[src/rtl/palette_pkg.sv]
// Shared types and constants for the palette mapper.
//   rgb_t          : 8-bit-per-channel colour triple
//   colour consts  : 8-bit power-on palette colours
//   default_entry  : power-on colour for an index, each lane right-aligned
//                    to ch_w bits (top ch_w bits of the 8-bit colour)
//   fade_state_t   : fade controller states
package palette_pkg;

    typedef struct packed {
        logic [7:0] r;
        logic [7:0] g;
        logic [7:0] b;
    } rgb_t;

    localparam rgb_t BLACK        = 24'h000000;
    localparam rgb_t PLAYER1      = 24'h00688B;
    localparam rgb_t PLAYER2      = 24'hFF7F50;
    localparam rgb_t GROUND       = 24'hAABB11;
    localparam rgb_t BG_LEFT      = 24'h4F6898;
    localparam rgb_t BG_RIGHT     = 24'hE84A27;
    localparam rgb_t HP_DEPLETED  = 24'h13294B;
    localparam rgb_t HP           = 24'hDC143C;
    localparam rgb_t ACCENT       = 24'h13FF7F;
    localparam rgb_t DEFAULT_FILL = 24'hFFD3BA;

    typedef enum logic {
        IDLE,
        FADING
    } fade_state_t;

    // Each 8-bit lane is shifted right so its low ch_w bits hold the
    // truncated channel value.
    function automatic logic [23:0] default_entry(input int unsigned idx,
                                                  input int unsigned ch_w);
        rgb_t c;
        int unsigned s;
        case (idx)
            0, 1, 2, 3: c = BLACK;
            4:          c = PLAYER1;
            5:          c = PLAYER2;
            8:          c = GROUND;
            59:         c = BG_LEFT;
            60:         c = BG_RIGHT;
            61:         c = HP_DEPLETED;
            62:         c = HP;
            63:         c = ACCENT;
            default:    c = DEFAULT_FILL;
        endcase
        s = 8 - ch_w;
        return {c.r >> s, c.g >> s, c.b >> s};
    endfunction

endpackage

[src/rtl/palette_mapper_fade_ctrl.sv]
// Frame-synchronous brightness fade controller.
//   Clk, Reset_n  : pixel clock, async active-low reset
//   frame_clk     : vsync-rate level; rising edge = frame tick
//   fade_start    : one-cycle request, fade_dir 0 = out, 1 = in
//   level         : brightness L, 0..2**FADE_W
//   fade_busy     : high while a fade is running
//
// state  | meaning
// IDLE   | L held; waiting for fade_start
// FADING | stepping L one unit every FRAMES_PER_STEP frame ticks
module palette_mapper_fade_ctrl
    import palette_pkg::*;
#(
    parameter int FADE_W          = 4,
    parameter int FRAMES_PER_STEP = 2
) (
    input  logic            Clk,
    input  logic            Reset_n,
    input  logic            frame_clk,
    input  logic            fade_start,
    input  logic            fade_dir,
    output logic [FADE_W:0] level,
    output logic            fade_busy
);

    localparam int CNT_W = $clog2(FRAMES_PER_STEP + 1);
    localparam logic [FADE_W:0] FADE_MAX = (FADE_W + 1)'(2 ** FADE_W);
    localparam logic [CNT_W-1:0] STEP_TC = CNT_W'(FRAMES_PER_STEP);

    fade_state_t      state, state_n;
    logic             frame_clk_q;
    logic             dir_q, dir_n;
    logic [CNT_W-1:0] cnt, cnt_n;
    logic [FADE_W:0]  level_n;
    logic             tick;

    assign tick      = frame_clk & ~frame_clk_q;
    assign fade_busy = (state == FADING);

    // frame_clk_q resets high so a frame_clk already high at release is not a tick.
    always_ff @(posedge Clk or negedge Reset_n) begin
        if (!Reset_n) begin
            state       <= IDLE;
            frame_clk_q <= 1'b1;
            dir_q       <= 1'b0;
            cnt         <= '0;
            level       <= FADE_MAX;
        end else begin
            state       <= state_n;
            frame_clk_q <= frame_clk;
            dir_q       <= dir_n;
            cnt         <= cnt_n;
            level       <= level_n;
        end
    end

    always_comb begin
        state_n = state;
        dir_n   = dir_q;
        cnt_n   = cnt;
        level_n = level;
        case (state)
            IDLE: begin
                if (fade_start) begin
                    dir_n = fade_dir;
                    cnt_n = '0;
                    if (level != (fade_dir ? FADE_MAX : '0)) begin
                        state_n = FADING;
                    end
                end
            end
            FADING: begin
                if (tick) begin
                    if (cnt + CNT_W'(1) == STEP_TC) begin
                        cnt_n   = '0;
                        level_n = dir_q ? level + (FADE_W + 1)'(1)
                                        : level - (FADE_W + 1)'(1);
                        if (level_n == (dir_q ? FADE_MAX : '0)) begin
                            state_n = IDLE;
                        end
                    end else begin
                        cnt_n = cnt + CNT_W'(1);
                    end
                end
            end
            default: state_n = IDLE;
        endcase
    end

endmodule

[src/rtl/palette_mapper.sv]
// Colour index to RGB mapper with writable palette and brightness fade.
//   Clk, Reset_n          : pixel clock, async active-low reset
//   color, pix_valid      : per-pixel index and active-video flag
//   pal_we/addr/wdata     : palette write port, wdata = {R,G,B}
//   frame_clk             : vsync-rate level (rising edge = frame tick)
//   fade_start, fade_dir  : fade request (0 = to black, 1 = to full)
//   fade_busy             : fade in progress
//   out_valid, VGA_R/G/B  : RGB output, two cycles after the input pixel
module palette_mapper
    import palette_pkg::*;
#(
    parameter int IDX_W           = 6,
    parameter int CH_W            = 8,
    parameter int FADE_W          = 4,
    parameter int FRAMES_PER_STEP = 2
) (
    input  logic              Clk,
    input  logic              Reset_n,
    input  logic [IDX_W-1:0]  color,
    input  logic              pix_valid,
    input  logic              pal_we,
    input  logic [IDX_W-1:0]  pal_addr,
    input  logic [3*CH_W-1:0] pal_wdata,
    input  logic              frame_clk,
    input  logic              fade_start,
    input  logic              fade_dir,
    output logic              fade_busy,
    output logic              out_valid,
    output logic [CH_W-1:0]   VGA_R,
    output logic [CH_W-1:0]   VGA_G,
    output logic [CH_W-1:0]   VGA_B
);

    localparam int DEPTH = 2 ** IDX_W;
    localparam int PW    = CH_W + FADE_W + 1;

    logic [3*CH_W-1:0] pal [DEPTH];
    logic [IDX_W-1:0]  idx_q;
    logic              vld_q;
    logic [3*CH_W-1:0] entry;
    logic [FADE_W:0]   level;

    function automatic logic [3*CH_W-1:0] reset_entry(input int unsigned idx);
        logic [23:0] d;
        d = default_entry(idx, CH_W);
        return {d[16 +: CH_W], d[8 +: CH_W], d[0 +: CH_W]};
    endfunction

    function automatic logic [CH_W-1:0] scale(input logic [CH_W-1:0] ch,
                                              input logic [FADE_W:0] lv);
        return CH_W'((PW'(ch) * PW'(lv)) >> FADE_W);
    endfunction

    palette_mapper_fade_ctrl #(
        .FADE_W          (FADE_W),
        .FRAMES_PER_STEP (FRAMES_PER_STEP)
    ) u_fade (
        .Clk        (Clk),
        .Reset_n    (Reset_n),
        .frame_clk  (frame_clk),
        .fade_start (fade_start),
        .fade_dir   (fade_dir),
        .level      (level),
        .fade_busy  (fade_busy)
    );

    always_ff @(posedge Clk or negedge Reset_n) begin
        if (!Reset_n) begin
            for (int i = 0; i < DEPTH; i++) begin
                pal[IDX_W'(i)] <= reset_entry(i);
            end
        end else if (pal_we) begin
            pal[pal_addr] <= pal_wdata;
        end
    end

    // Read of registered palette state: a write landing on the same edge
    // that registers the output leaves this pixel with the old entry.
    assign entry = pal[idx_q];

    always_ff @(posedge Clk or negedge Reset_n) begin
        if (!Reset_n) begin
            idx_q     <= '0;
            vld_q     <= 1'b0;
            out_valid <= 1'b0;
            VGA_R     <= '0;
            VGA_G     <= '0;
            VGA_B     <= '0;
        end else begin
            idx_q     <= color;
            vld_q     <= pix_valid;
            out_valid <= vld_q;
            if (vld_q) begin
                VGA_R <= scale(entry[2*CH_W +: CH_W], level);
                VGA_G <= scale(entry[CH_W +: CH_W], level);
                VGA_B <= scale(entry[0 +: CH_W], level);
            end else begin
                VGA_R <= '0;
                VGA_G <= '0;
                VGA_B <= '0;
            end
        end
    end

endmodule

[config.mk]
export PLATFORM = ihp-sg13g2
export DESIGN_NAME = palette_mapper
export DESIGN_NICKNAME = d
export VERILOG_FILES = /design/src/rtl/palette_pkg.sv /design/src/rtl/palette_mapper_fade_ctrl.sv /design/src/rtl/palette_mapper.sv
export SDC_FILE = /design/constraint.sdc
export NUM_CORES = 2
export LEC_CHECK = 0
export BUFFER_PORTS_ARGS = -buffer_cell sg13g2_buf_4
export CORE_MARGIN = 30
export CORE_UTILIZATION = 55
export DETAILED_ROUTE_END_ITERATION = 10
export PLACE_DENSITY_LB_ADDON = 0.08
export SYNTH_ARGS = -nofsm -noshare
export SYNTH_HDL_FRONTEND = slang
export SYNTH_SLANG_ARGS = --single-unit
[constraint.sdc]
create_clock -name Clk -period 3.3 [get_ports Clk]
set_clock_uncertainty 0.2 [all_clocks]
set_input_delay 0.66 -clock Clk [delete_from_list [all_inputs] [get_ports Clk]]
set_output_delay 0.66 -clock Clk [all_outputs]
set_load 0.005 [all_outputs]
[ihp-sg13g2_excerpts/config.mk]
# Some lines of ihp-sg13g2/config.mk
# A value set with ?= is a default, which the design's own settings replace.
export DONT_USE_CELLS += \
sg13g2_lgcp_1 \
sg13g2_sighold \
sg13g2_slgcp_1 \
sg13g2_dfrbp_2
export MIN_ROUTING_LAYER    ?= Metal2
export MAX_ROUTING_LAYER    ?= Metal5
[ihp-sg13g2_excerpts/tech.lef]
# Some lines of ihp-sg13g2/lef/sg13g2_tech.lef
LAYER Metal2
  TYPE ROUTING ;
  DIRECTION VERTICAL ;
  PITCH 0.48 ;
  WIDTH 0.20 ;
END Metal2
LAYER Metal3
  TYPE ROUTING ;
  DIRECTION HORIZONTAL ;
  PITCH 0.42 ;
  WIDTH 0.20 ;
END Metal3
LAYER Metal4
  TYPE ROUTING ;
  DIRECTION VERTICAL ;
  PITCH 0.48 ;
  WIDTH 0.20 ;
END Metal4
LAYER Metal5
  TYPE ROUTING ;
  DIRECTION HORIZONTAL ;
  PITCH 0.42 ;
  WIDTH 0.20 ;
END Metal5
# Some lines of ihp-sg13g2/lef/sg13g2_stdcell.lef
SITE CoreSite
  CLASS CORE ;
  SIZE 0.48 BY 3.78 ;
END CoreSite
[ihp-sg13g2_excerpts/setRC.tcl]
# Some lines of ihp-sg13g2/setRC.tcl
# kohm/um and pF/um, for estimates until the routed wires are extracted.
set_layer_rc -layer Metal2 -resistance 2.53519E-03 -capacitance 1.69121E-04
set_layer_rc -layer Metal3 -resistance 1.54329E-03 -capacitance 1.82832E-04
set_layer_rc -layer Metal4 -resistance 6.31424E-04 -capacitance 1.66454E-04
set_layer_rc -layer Metal5 -resistance 6.84051E-04 -capacitance 8.57431E-05
set_wire_rc -signal -resistance 2.07259E-03 -capacitance 1.73072E-04
set_wire_rc -clock -resistance 2.48603E-03 -capacitance 1.44812E-04
[ihp-sg13g2_excerpts/cells.lib]
/* Parts of the Liberty data used for synthesis and timing (excerpt, values as in the source). It
   holds, for a selection of cell families, the type with the most total area after synthesis. Some
   cells of the worst setup path after synthesis are included. Some of that path's arcs have their
   delay table, with only the index points near the path's slews and loads. Where several tables fit
   an arc's edges, the slowest sets its delay; tables that set no delay on this path are left out.
   Everything else is left out. */
/* ihp-sg13g2/lib/sg13g2_stdcell_typ_1p20V_25C.lib */
library (sg13g2_stdcell_typ_1p20V_25C) {
  delay_model : table_lookup;
  capacitive_load_unit (1,pf);
  leakage_power_unit : "1pW";
  time_unit : "1ns";
  voltage_unit : "1V";
  nom_temperature : 25;
  nom_voltage : 1.2;
  operating_conditions (sg13g2_stdcell_typ_1p20V_25C) {
    process : 1;
    temperature : 25;
    voltage : 1.2;
  }
  lu_table_template (TIMING_DELAY_7x7ds1) {
    variable_1 : input_net_transition;
    variable_2 : total_output_net_capacitance;
  }
  cell (sg13g2_a22oi_1) {
    area : 10.8486;
    pin (Y) {
      direction : "output";
      function : "!((A1*A2)+(B1*B2))";
      max_capacitance : 0.3;
      timing () {
        related_pin : "A2";
        timing_sense : negative_unate;
        timing_type : combinational;
        when : "(A1 * B1)";
        cell_rise (TIMING_DELAY_7x7ds1) {
          index_1 ("0.0186, 0.0966");
          index_2 ("0.001, 0.0234");
          values ( \
            "0.0613914, 0.19217", \
            "0.0914372, 0.225951" \
          );
        }
      }
    }
    pin (A1) {
      direction : "input";
      capacitance : 0.00310361;
      rise_capacitance : 0.00308057;
      fall_capacitance : 0.00312665;
    }
    pin (A2) {
      direction : "input";
      capacitance : 0.00309569;
      rise_capacitance : 0.00314706;
      fall_capacitance : 0.00304433;
    }
    pin (B1) {
      direction : "input";
      capacitance : 0.00303787;
      rise_capacitance : 0.00317505;
      fall_capacitance : 0.0029007;
    }
    pin (B2) {
      direction : "input";
      capacitance : 0.00301539;
      rise_capacitance : 0.00307879;
      fall_capacitance : 0.002952;
    }
  }
  cell (sg13g2_and2_1) {
    area : 9.072;
    pin (X) {
      direction : "output";
      function : "(A*B)";
      max_capacitance : 0.3;
      timing () {
        related_pin : "B";
        timing_sense : positive_unate;
        timing_type : combinational;
        cell_rise (TIMING_DELAY_7x7ds1) {
          index_1 ("0.0186, 0.0966");
          index_2 ("0.001, 0.0234");
          values ( \
            "0.0708644, 0.139707", \
            "0.101782, 0.171414" \
          );
        }
      }
    }
    pin (A) {
      direction : "input";
      capacitance : 0.00254256;
      rise_capacitance : 0.00254437;
      fall_capacitance : 0.00254074;
    }
    pin (B) {
      direction : "input";
      capacitance : 0.00253612;
      rise_capacitance : 0.0025895;
      fall_capacitance : 0.00248274;
    }
  }
  cell (sg13g2_buf_1) {
    area : 7.2576;
    cell_leakage_power : 110.317;
    pin (X) {
      direction : "output";
      function : "A";
      max_capacitance : 0.3;
    }
    pin (A) {
      direction : "input";
      capacitance : 0.00226339;
      rise_capacitance : 0.00229273;
      fall_capacitance : 0.00223405;
    }
  }
  cell (sg13g2_buf_16) {
    area : 45.36;
    pin (X) {
      direction : "output";
      function : "A";
      max_capacitance : 4.8;
      timing () {
        related_pin : "A";
        timing_sense : positive_unate;
        timing_type : combinational;
        cell_rise (TIMING_DELAY_7x7ds1) {
          index_1 ("0.0186, 0.0966");
          index_2 ("0.001, 0.3744");
          values ( \
            "0.0559696, 0.129942", \
            "0.09361, 0.168776" \
          );
        }
      }
    }
    pin (A) {
      direction : "input";
      capacitance : 0.0170499;
      rise_capacitance : 0.0173358;
      fall_capacitance : 0.016764;
    }
  }
  cell (sg13g2_dfrbpq_1) {
    area : 48.9888;
    cell_leakage_power : 510.516;
    pin (Q) {
      direction : "output";
      function : "IQ";
      max_capacitance : 0.3;
      timing () {
        related_pin : "CLK";
        timing_sense : non_unate;
        timing_type : rising_edge;
        cell_rise (TIMING_DELAY_7x7ds1) {
          index_1 ("0.0186, 0.0966, 0.174");
          index_2 ("0.001, 0.0234");
          values ( \
            "0.156312, 0.221556", \
            "0.193883, 0.259702", \
            "0.219552, 0.28525" \
          );
        }
      }
    }
    pin (CLK) {
      direction : "input";
      capacitance : 0.00276968;
      rise_capacitance : 0.00296935;
      fall_capacitance : 0.00253673;
    }
    pin (D) {
      direction : "input";
      capacitance : 0.00141962;
      rise_capacitance : 0.00140953;
      fall_capacitance : 0.00142972;
    }
    pin (RESET_B) {
      direction : "input";
      capacitance : 0.00508666;
      rise_capacitance : 0.00509659;
      fall_capacitance : 0.00507838;
    }
    ff (IQ,IQN) {
      clear : "RESET_B'";
      clocked_on : "CLK";
      next_state : "D";
    }
  }
  cell (sg13g2_mux2_1) {
    area : 18.144;
    cell_leakage_power : 246.339;
    pin (X) {
      direction : "output";
      function : "(!S*A0)+(S*A1)";
      max_capacitance : 0.3;
    }
    pin (A0) {
      direction : "input";
      capacitance : 0.00278055;
      rise_capacitance : 0.00282301;
      fall_capacitance : 0.00273808;
    }
    pin (A1) {
      direction : "input";
      capacitance : 0.00288461;
      rise_capacitance : 0.0029269;
      fall_capacitance : 0.00284232;
    }
    pin (S) {
      direction : "input";
      capacitance : 0.00505031;
      rise_capacitance : 0.00509659;
      fall_capacitance : 0.00500403;
    }
  }
  cell (sg13g2_mux4_1) {
    area : 38.1024;
    pin (X) {
      direction : "output";
      function : "(A0*(!S0*!S1))+(A1*(S0*!S1))+(A2*(!S0*S1))+(A3*(S0*S1))";
      max_capacitance : 0.3;
      timing () {
        related_pin : "S0";
        timing_sense : negative_unate;
        timing_type : combinational;
        when : "(A2 * !A3 * S1)";
        cell_fall (TIMING_DELAY_7x7ds1) {
          index_1 ("0.0186, 0.0966");
          index_2 ("0.001, 0.0234");
          values ( \
            "0.194835, 0.275779", \
            "0.234428, 0.315231" \
          );
        }
      }
    }
    pin (A0) {
      direction : "input";
      capacitance : 0.0027824;
      rise_capacitance : 0.00282588;
      fall_capacitance : 0.00273892;
    }
    pin (A1) {
      direction : "input";
      capacitance : 0.00275974;
      rise_capacitance : 0.00280055;
      fall_capacitance : 0.00271894;
    }
    pin (A2) {
      direction : "input";
      capacitance : 0.00278105;
      rise_capacitance : 0.0028228;
      fall_capacitance : 0.0027393;
    }
    pin (A3) {
      direction : "input";
      capacitance : 0.00284281;
      rise_capacitance : 0.00288339;
      fall_capacitance : 0.00280222;
    }
    pin (S0) {
      direction : "input";
      capacitance : 0.00824878;
      rise_capacitance : 0.00983066;
      fall_capacitance : 0.0066669;
    }
    pin (S1) {
      direction : "input";
      capacitance : 0.00501805;
      rise_capacitance : 0.0050733;
      fall_capacitance : 0.0049628;
    }
  }
  cell (sg13g2_nand2_1) {
    area : 7.2576;
    cell_leakage_power : 81.2456;
    pin (Y) {
      direction : "output";
      function : "!(A*B)";
      max_capacitance : 0.3;
    }
    pin (A) {
      direction : "input";
      capacitance : 0.00288593;
      rise_capacitance : 0.00292764;
      fall_capacitance : 0.00284422;
    }
    pin (B) {
      direction : "input";
      capacitance : 0.00297812;
      rise_capacitance : 0.00309603;
      fall_capacitance : 0.0028602;
    }
  }
  cell (sg13g2_nand3_1) {
    area : 9.072;
    pin (Y) {
      direction : "output";
      function : "!(A*B*C)";
      max_capacitance : 0.3;
      timing () {
        related_pin : "A";
        timing_sense : negative_unate;
        timing_type : combinational;
        cell_rise (TIMING_DELAY_7x7ds1) {
          index_1 ("0.0186, 0.0966");
          index_2 ("0.001, 0.0234");
          values ( \
            "0.0256186, 0.0893872", \
            "0.0492942, 0.132368" \
          );
        }
      }
    }
    pin (A) {
      direction : "input";
      capacitance : 0.00287977;
      rise_capacitance : 0.00291574;
      fall_capacitance : 0.0028438;
    }
    pin (B) {
      direction : "input";
      capacitance : 0.00300949;
      rise_capacitance : 0.00311491;
      fall_capacitance : 0.00290407;
    }
    pin (C) {
      direction : "input";
      capacitance : 0.00297917;
      rise_capacitance : 0.00310025;
      fall_capacitance : 0.00285809;
    }
  }
  cell (sg13g2_o21ai_1) {
    area : 9.072;
    cell_leakage_power : 126.64;
    pin (Y) {
      direction : "output";
      function : "!((A1+A2)*B1)";
      max_capacitance : 0.3;
    }
    pin (A1) {
      direction : "input";
      capacitance : 0.00337155;
      rise_capacitance : 0.00346418;
      fall_capacitance : 0.00327892;
    }
    pin (A2) {
      direction : "input";
      capacitance : 0.0033406;
      rise_capacitance : 0.00352754;
      fall_capacitance : 0.00315366;
    }
    pin (B1) {
      direction : "input";
      capacitance : 0.00320963;
      rise_capacitance : 0.00329962;
      fall_capacitance : 0.00311964;
    }
  }
}
### The excerpt's cells in the synthesized netlist

Cells by type
* dfrbpq_1: number 1578, area 77304.3 um^2
* mux2_1: number 1132, area 20539.0 um^2
* mux4_1: number 433, area 16498.3 um^2
* o21ai_1: number 409, area 3710.4 um^2
* buf_1: number 493, area 3578.0 um^2
* nand2_1: number 486, area 3527.2 um^2
* buf_16: number 25, area 1134.0 um^2
* and2_1: number 65, area 589.7 um^2
* nand3_1: number 40, area 362.9 um^2
* a22oi_1: number 29, area 314.6 um^2
* other types (32): number 1353, area 13811.2 um^2
* all cells: number 6043, area 141369.7 um^2

### Slew, load and delay along the worst setup path after synthesis

OpenSTA, ideal clock, no wires.

* kind: register to register
* clock arrival at the launching flip-flop: 0.0000 ns

Arcs
* dfrbpq_1: pins CLK -> Q, edge in and out rise -> rise, input transition 0.0000 ns, output load 0.0173 pF, cell delay 0.1948 ns, arrival at the output 0.1948 ns
* buf_16: pins A -> X, edge in and out rise -> rise, input transition 0.0798 ns, output load 0.0404 pF, cell delay 0.0934 ns, arrival at the output 0.2883 ns
* buf_16: pins A -> X, edge in and out rise -> rise, input transition 0.0268 ns, output load 0.1133 pF, cell delay 0.0822 ns, arrival at the output 0.3705 ns
* buf_16: pins A -> X, edge in and out rise -> rise, input transition 0.0421 ns, output load 0.1072 pF, cell delay 0.0884 ns, arrival at the output 0.4589 ns
* buf_16: pins A -> X, edge in and out rise -> rise, input transition 0.0412 ns, output load 0.0972 pF, cell delay 0.0860 ns, arrival at the output 0.5449 ns
* mux4_1: pins S0 -> X, edge in and out rise -> fall, input transition 0.0387 ns, output load 0.0027 pF, cell delay 0.2113 ns, arrival at the output 0.7563 ns
* mux4_1: pins A2 -> X, edge in and out fall -> fall, input transition 0.0377 ns, output load 0.0030 pF, cell delay 0.1851 ns, arrival at the output 0.9414 ns
* a22oi_1: pins A2 -> Y, edge in and out fall -> rise, input transition 0.0387 ns, output load 0.0023 pF, cell delay 0.0767 ns, arrival at the output 1.0181 ns
* buf_1: pins A -> X, edge in and out rise -> rise, input transition 0.0626 ns, output load 0.0147 pF, cell delay 0.1089 ns, arrival at the output 1.1270 ns
* and2_1: pins B -> X, edge in and out rise -> rise, input transition 0.0701 ns, output load 0.0023 pF, cell delay 0.0953 ns, arrival at the output 1.2223 ns
* buf_1: pins A -> X, edge in and out rise -> rise, input transition 0.0253 ns, output load 0.0112 pF, cell delay 0.0824 ns, arrival at the output 1.3047 ns
* and4_1: pins B -> X, edge in and out rise -> rise, input transition 0.0554 ns, output load 0.0030 pF, cell delay 0.1487 ns, arrival at the output 1.4534 ns
* a21oi_1: pins B1 -> Y, edge in and out rise -> fall, input transition 0.0392 ns, output load 0.0056 pF, cell delay 0.0400 ns, arrival at the output 1.4934 ns
* xnor2_1: pins A -> Y, edge in and out fall -> rise, input transition 0.0644 ns, output load 0.0091 pF, cell delay 0.1194 ns, arrival at the output 1.6128 ns
* xnor2_1: pins A -> Y, edge in and out rise -> rise, input transition 0.1123 ns, output load 0.0242 pF, cell delay 0.2289 ns, arrival at the output 1.8417 ns
* a21oi_2: pins A2 -> Y, edge in and out rise -> fall, input transition 0.2282 ns, output load 0.0061 pF, cell delay 0.1099 ns, arrival at the output 1.9516 ns
* o21ai_1: pins A1 -> Y, edge in and out fall -> rise, input transition 0.0623 ns, output load 0.0039 pF, cell delay 0.1031 ns, arrival at the output 2.0547 ns
* buf_4: pins A -> X, edge in and out rise -> rise, input transition 0.0797 ns, output load 0.0147 pF, cell delay 0.1149 ns, arrival at the output 2.1696 ns
* nand4_1: pins A -> Y, edge in and out rise -> fall, input transition 0.0346 ns, output load 0.0053 pF, cell delay 0.0973 ns, arrival at the output 2.2669 ns
* and4_2: pins D -> X, edge in and out fall -> fall, input transition 0.1018 ns, output load 0.0083 pF, cell delay 0.1431 ns, arrival at the output 2.4100 ns
* nand2_2: pins B -> Y, edge in and out fall -> rise, input transition 0.0329 ns, output load 0.0118 pF, cell delay 0.0453 ns, arrival at the output 2.4553 ns
* a221oi_1: pins B2 -> Y, edge in and out rise -> fall, input transition 0.0442 ns, output load 0.0036 pF, cell delay 0.0708 ns, arrival at the output 2.5261 ns
* buf_4: pins A -> X, edge in and out fall -> fall, input transition 0.0799 ns, output load 0.0112 pF, cell delay 0.0990 ns, arrival at the output 2.6251 ns
* or4_1: pins A -> X, edge in and out fall -> fall, input transition 0.0259 ns, output load 0.0028 pF, cell delay 0.1959 ns, arrival at the output 2.8211 ns
* nand3_1: pins A -> Y, edge in and out fall -> rise, input transition 0.0416 ns, output load 0.0014 pF, cell delay 0.0339 ns, arrival at the output 2.8549 ns

* arrival: 2.8549 ns
* data required time: 2.9789 ns
* slack: 0.1240 ns

==> metrics.cfg <==
[place]
dp_slack_ns=-0.8209
dp_hpwl_um=241700
placedCellCount=7664
number_of_input_and_output_port_buffers_inserted=68
place.gp.congestion=0.4989

[power_and_ir_drop]
pwr_density_cell_nw_per_um2=326.7
total_power_mw=54.80
max-vdd-ir-drop_uv=6775
power.leakage_nw=6855

[worst_setup_path]
timing.critical_path.to_type=flop
critPathKind=reg2reg
worstPathMaxFanout=8
start_kind=flop
worst-endpoint-arrival_ns=3.70
worstPathRequired_ns=3.42

[global_routing]
grt_start_max_net_pins=17
grt_util_all_layers_pct=12.49
grt_pass1_wl_um=457200
antenna_found_initial=8
grt_remaining_overflow=0
grt_pass1_vias=55270

[finish]
fillCellCount=11400
numnets_final=8020
multiInputGateArea_um2=55950
antenna_cells_inserted=0
layout.area.seq_um2=77310
layout.cells.non_filler=7982
area_growth_syn_to_layout_pct=18.65
mostFrequentLayoutCell=sg13g2_dfrbpq_1
final_cell_mix=1,575 x sg13g2_dfrbpq_1, 1,127 x sg13g2_mux2_1, 1,059 x sg13g2_buf_1
drive_above_1_share_pct=10.96

[synth]
synth.yosys.warnings=2
synth_cells=6043
syn-mean-instance-area_um2=23.39
netlist_area_um2=141400
synth_cell_type_count=42
synth_seq_cells=1578
synth.yosys.seq_area_share_pct=54.68

[clock_network]
clk_latency_ns=0.45
clock_pin_slew_worst_setup_and_hold_paths_ns=0.02
max-clock-path-buffers=4
clock_tree.root_cell=sg13g2_buf_16
cts_made_buffers=247
cts.htree.levels=5
tritoncts=built
clock-sinks=1578

[floorplanning]
initial_core_util_pct=55.11
tap_cells=0
placeableCoreArea_um2=256500
fp.dieW_um=567.0
die_area_um2=321500
die-height_um=567.0
top_level_ports=69
row_count=134

[timing]
rsz_0062_raised_after_global_routing=yes
fin_ws_ns=-0.2808
max_fanout_violation_count=1
finalSetupViolCount=14
final_min_period_over_clock_period_pct=108.5
maxSlewHeadroom_pct=72.56
fin_crit_ns=3.581
hold-worst-slack_ns=0.06699
finalHoldViolCount=0
maxClockFrequency_ghz=0.2793
tns_ns=-2.423
worstMarginPinSlew_ns=0.6880
drv_slew=0

[routing]
drt_pre_antenna_iters=5
wl_metal3_um=151200
avgRoutedWirePerCell_um=39.63
detail-route-antenna-nets=0
detail_route.iter0.violations=2759
routed_wl_um=316300
detail_route_metal4_wl_um=8029
drc_violations=0
wirelength_metal2_um=156900
number_of_vias_after_detailed_routing=52530
post_drt_via_cell_ratio=6.581

[outcome]
failed_checks=max-fanout violations, negative setup slack
status=finished with violations

[run]
cap_viol_max_count=0

[hold_path]
hold_path_class=reg2reg

## worst paths after layout
path / to / from / cells after the start / slack [ns]
worst max-delay path: VGA_R[5] / idx_q[0] / 24 / -0.28
worst min-delay path: out_valid / vld_q / 0 / 0.07
worst max register to register: VGA_R[5] / idx_q[0] / 24 / -0.28
worst min register to register: out_valid / vld_q / 0 / 0.07
max in group asynchronous: idx_q[0] / Reset_n / 7 / 1.08
min in group asynchronous: pal[933] / Reset_n / 2 / 0.42
## state kept, by name, summed over array words and instances, names as in the netlist
name / count
idx_q: 6
VGA_B: 8
VGA_G: 8
u_fade.fade_busy: 1
pal: 1536
u_fade.cnt: 2
VGA_R: 8
u_fade.level: 5
u_fade.dir_q: 1
vld_q: 1
u_fade.frame_clk_q: 1
out_valid: 1
## timing repair
| action | in CTS | in global routing |
|---|---|---|
| setup buffers | 33 | 24 |
| pin swaps | 71 | 80 |
| hold buffers | 6 | 1 |
| gates resized for setup | 76 | 51 |
| gates cloned | 0 | 0 |
| endpoints found under the setup margin | 24 | 21 |
| endpoints found under the hold margin | 6 | 1 |
## power by group
part | internal [mW] | total [mW] | switching, mW
logic | 4.06 | 7.99 | 3.93
clock network | 11.2 | 17.1 | 5.89
registers | 29.0 | 29.7 | 0.771
## cell type report
cell class / count / area share (%)
clock buffer: 254 / 6.868
tie: 768 / 3.323
timing repair buffer: 1598 / 9.929
multi-input combinational: 3653 / 33.35
inverter: 131 / 0.4381
sequential: 1578 / 46.09
## logic make-up after synthesis
family / Yosys count / synth area share, %
buf+inv: 811 / 5.914
flops: 1578 / 54.68
other cells: 1 / 0.005134
compound gates: 766 / 5.147
simple gates: 1199 / 6.789
xor+xnor: 123 / 1.263
mux: 1565 / 26.20
## synth_stat cells, drive strengths merged
library cell / number / area [µm²]
dfrbpq: 1578 / 77300
mux2: 1132 / 20540
buf: 680 / 7631
nand2: 492 / 3593
mux4: 433 / 16500
o21ai: 409 / 3710
nor2: 375 / 2740
a21oi: 278 / 2571
inv: 131 / 729.4
xnor2: 93 / 1350
and2: 65 / 589.7
nand2b: 51 / 462.7
nor3: 41 / 386.5
nand3: 40 / 362.9
xor2: 30 / 435.5
a22oi: 29 / 314.6
a21o: 27 / 346.6
nor2b: 27 / 248.6
or2: 27 / 246.8
nand4: 26 / 283.0
a221oi: 23 / 333.8
nor4: 17 / 185.1
and3: 13 / 165.1
or3: 9 / 114.3
nand3b: 7 / 88.91
and4: 6 / 88.91
or4: 3 / 43.55
tiehi: 1 / 7.258
## worst max-delay path, stage by stage (launching register included)
cell and delay [ns]:
sg13g2_dfrbpq_2 0.22, sg13g2_buf_8 0.11, sg13g2_buf_16 0.09, sg13g2_buf_8 0.07
sg13g2_buf_2 0.13, sg13g2_mux2_1 0.19, sg13g2_o21ai_1 0.12, sg13g2_nor4_2 0.07
sg13g2_or4_1 0.28, sg13g2_a21o_1 0.17, sg13g2_nand3b_1 0.15, sg13g2_a21o_2 0.18
sg13g2_xor2_1 0.11, sg13g2_xnor2_1 0.16, sg13g2_buf_2 0.12, sg13g2_nor2_2 0.05
sg13g2_a22oi_1 0.12, sg13g2_buf_1 0.11, sg13g2_nand3_1 0.06, sg13g2_and4_2 0.21
sg13g2_nand2_2 0.07, sg13g2_buf_2 0.09, sg13g2_a221oi_1 0.19, sg13g2_xor2_1 0.14
sg13g2_nor2_1 0.04
## metal layers
layer   up-vias  global-route usage (%)  part of all wire (%)
Metal1    26200                       -                     -
Metal2    25350                   28.41                    50
Metal3      965                   21.84                    48
Metal4       14                  0.2488                   2.5
Metal5        -                       0                 0.039
## metrics by stage
| stage | utilization, % | cell area, µm² |
|---|---|---|
| floorplan | - | 146900 |
| global placement | 60.34 | 154800 |
| detailed placement | 60.35 | 154800 |
| CTS | 65.20 | 167200 |
| global route | 65.40 | 167700 |
| finish | 65.40 | 167700 |
Note: power is estimated with default switching activity, not from simulation.
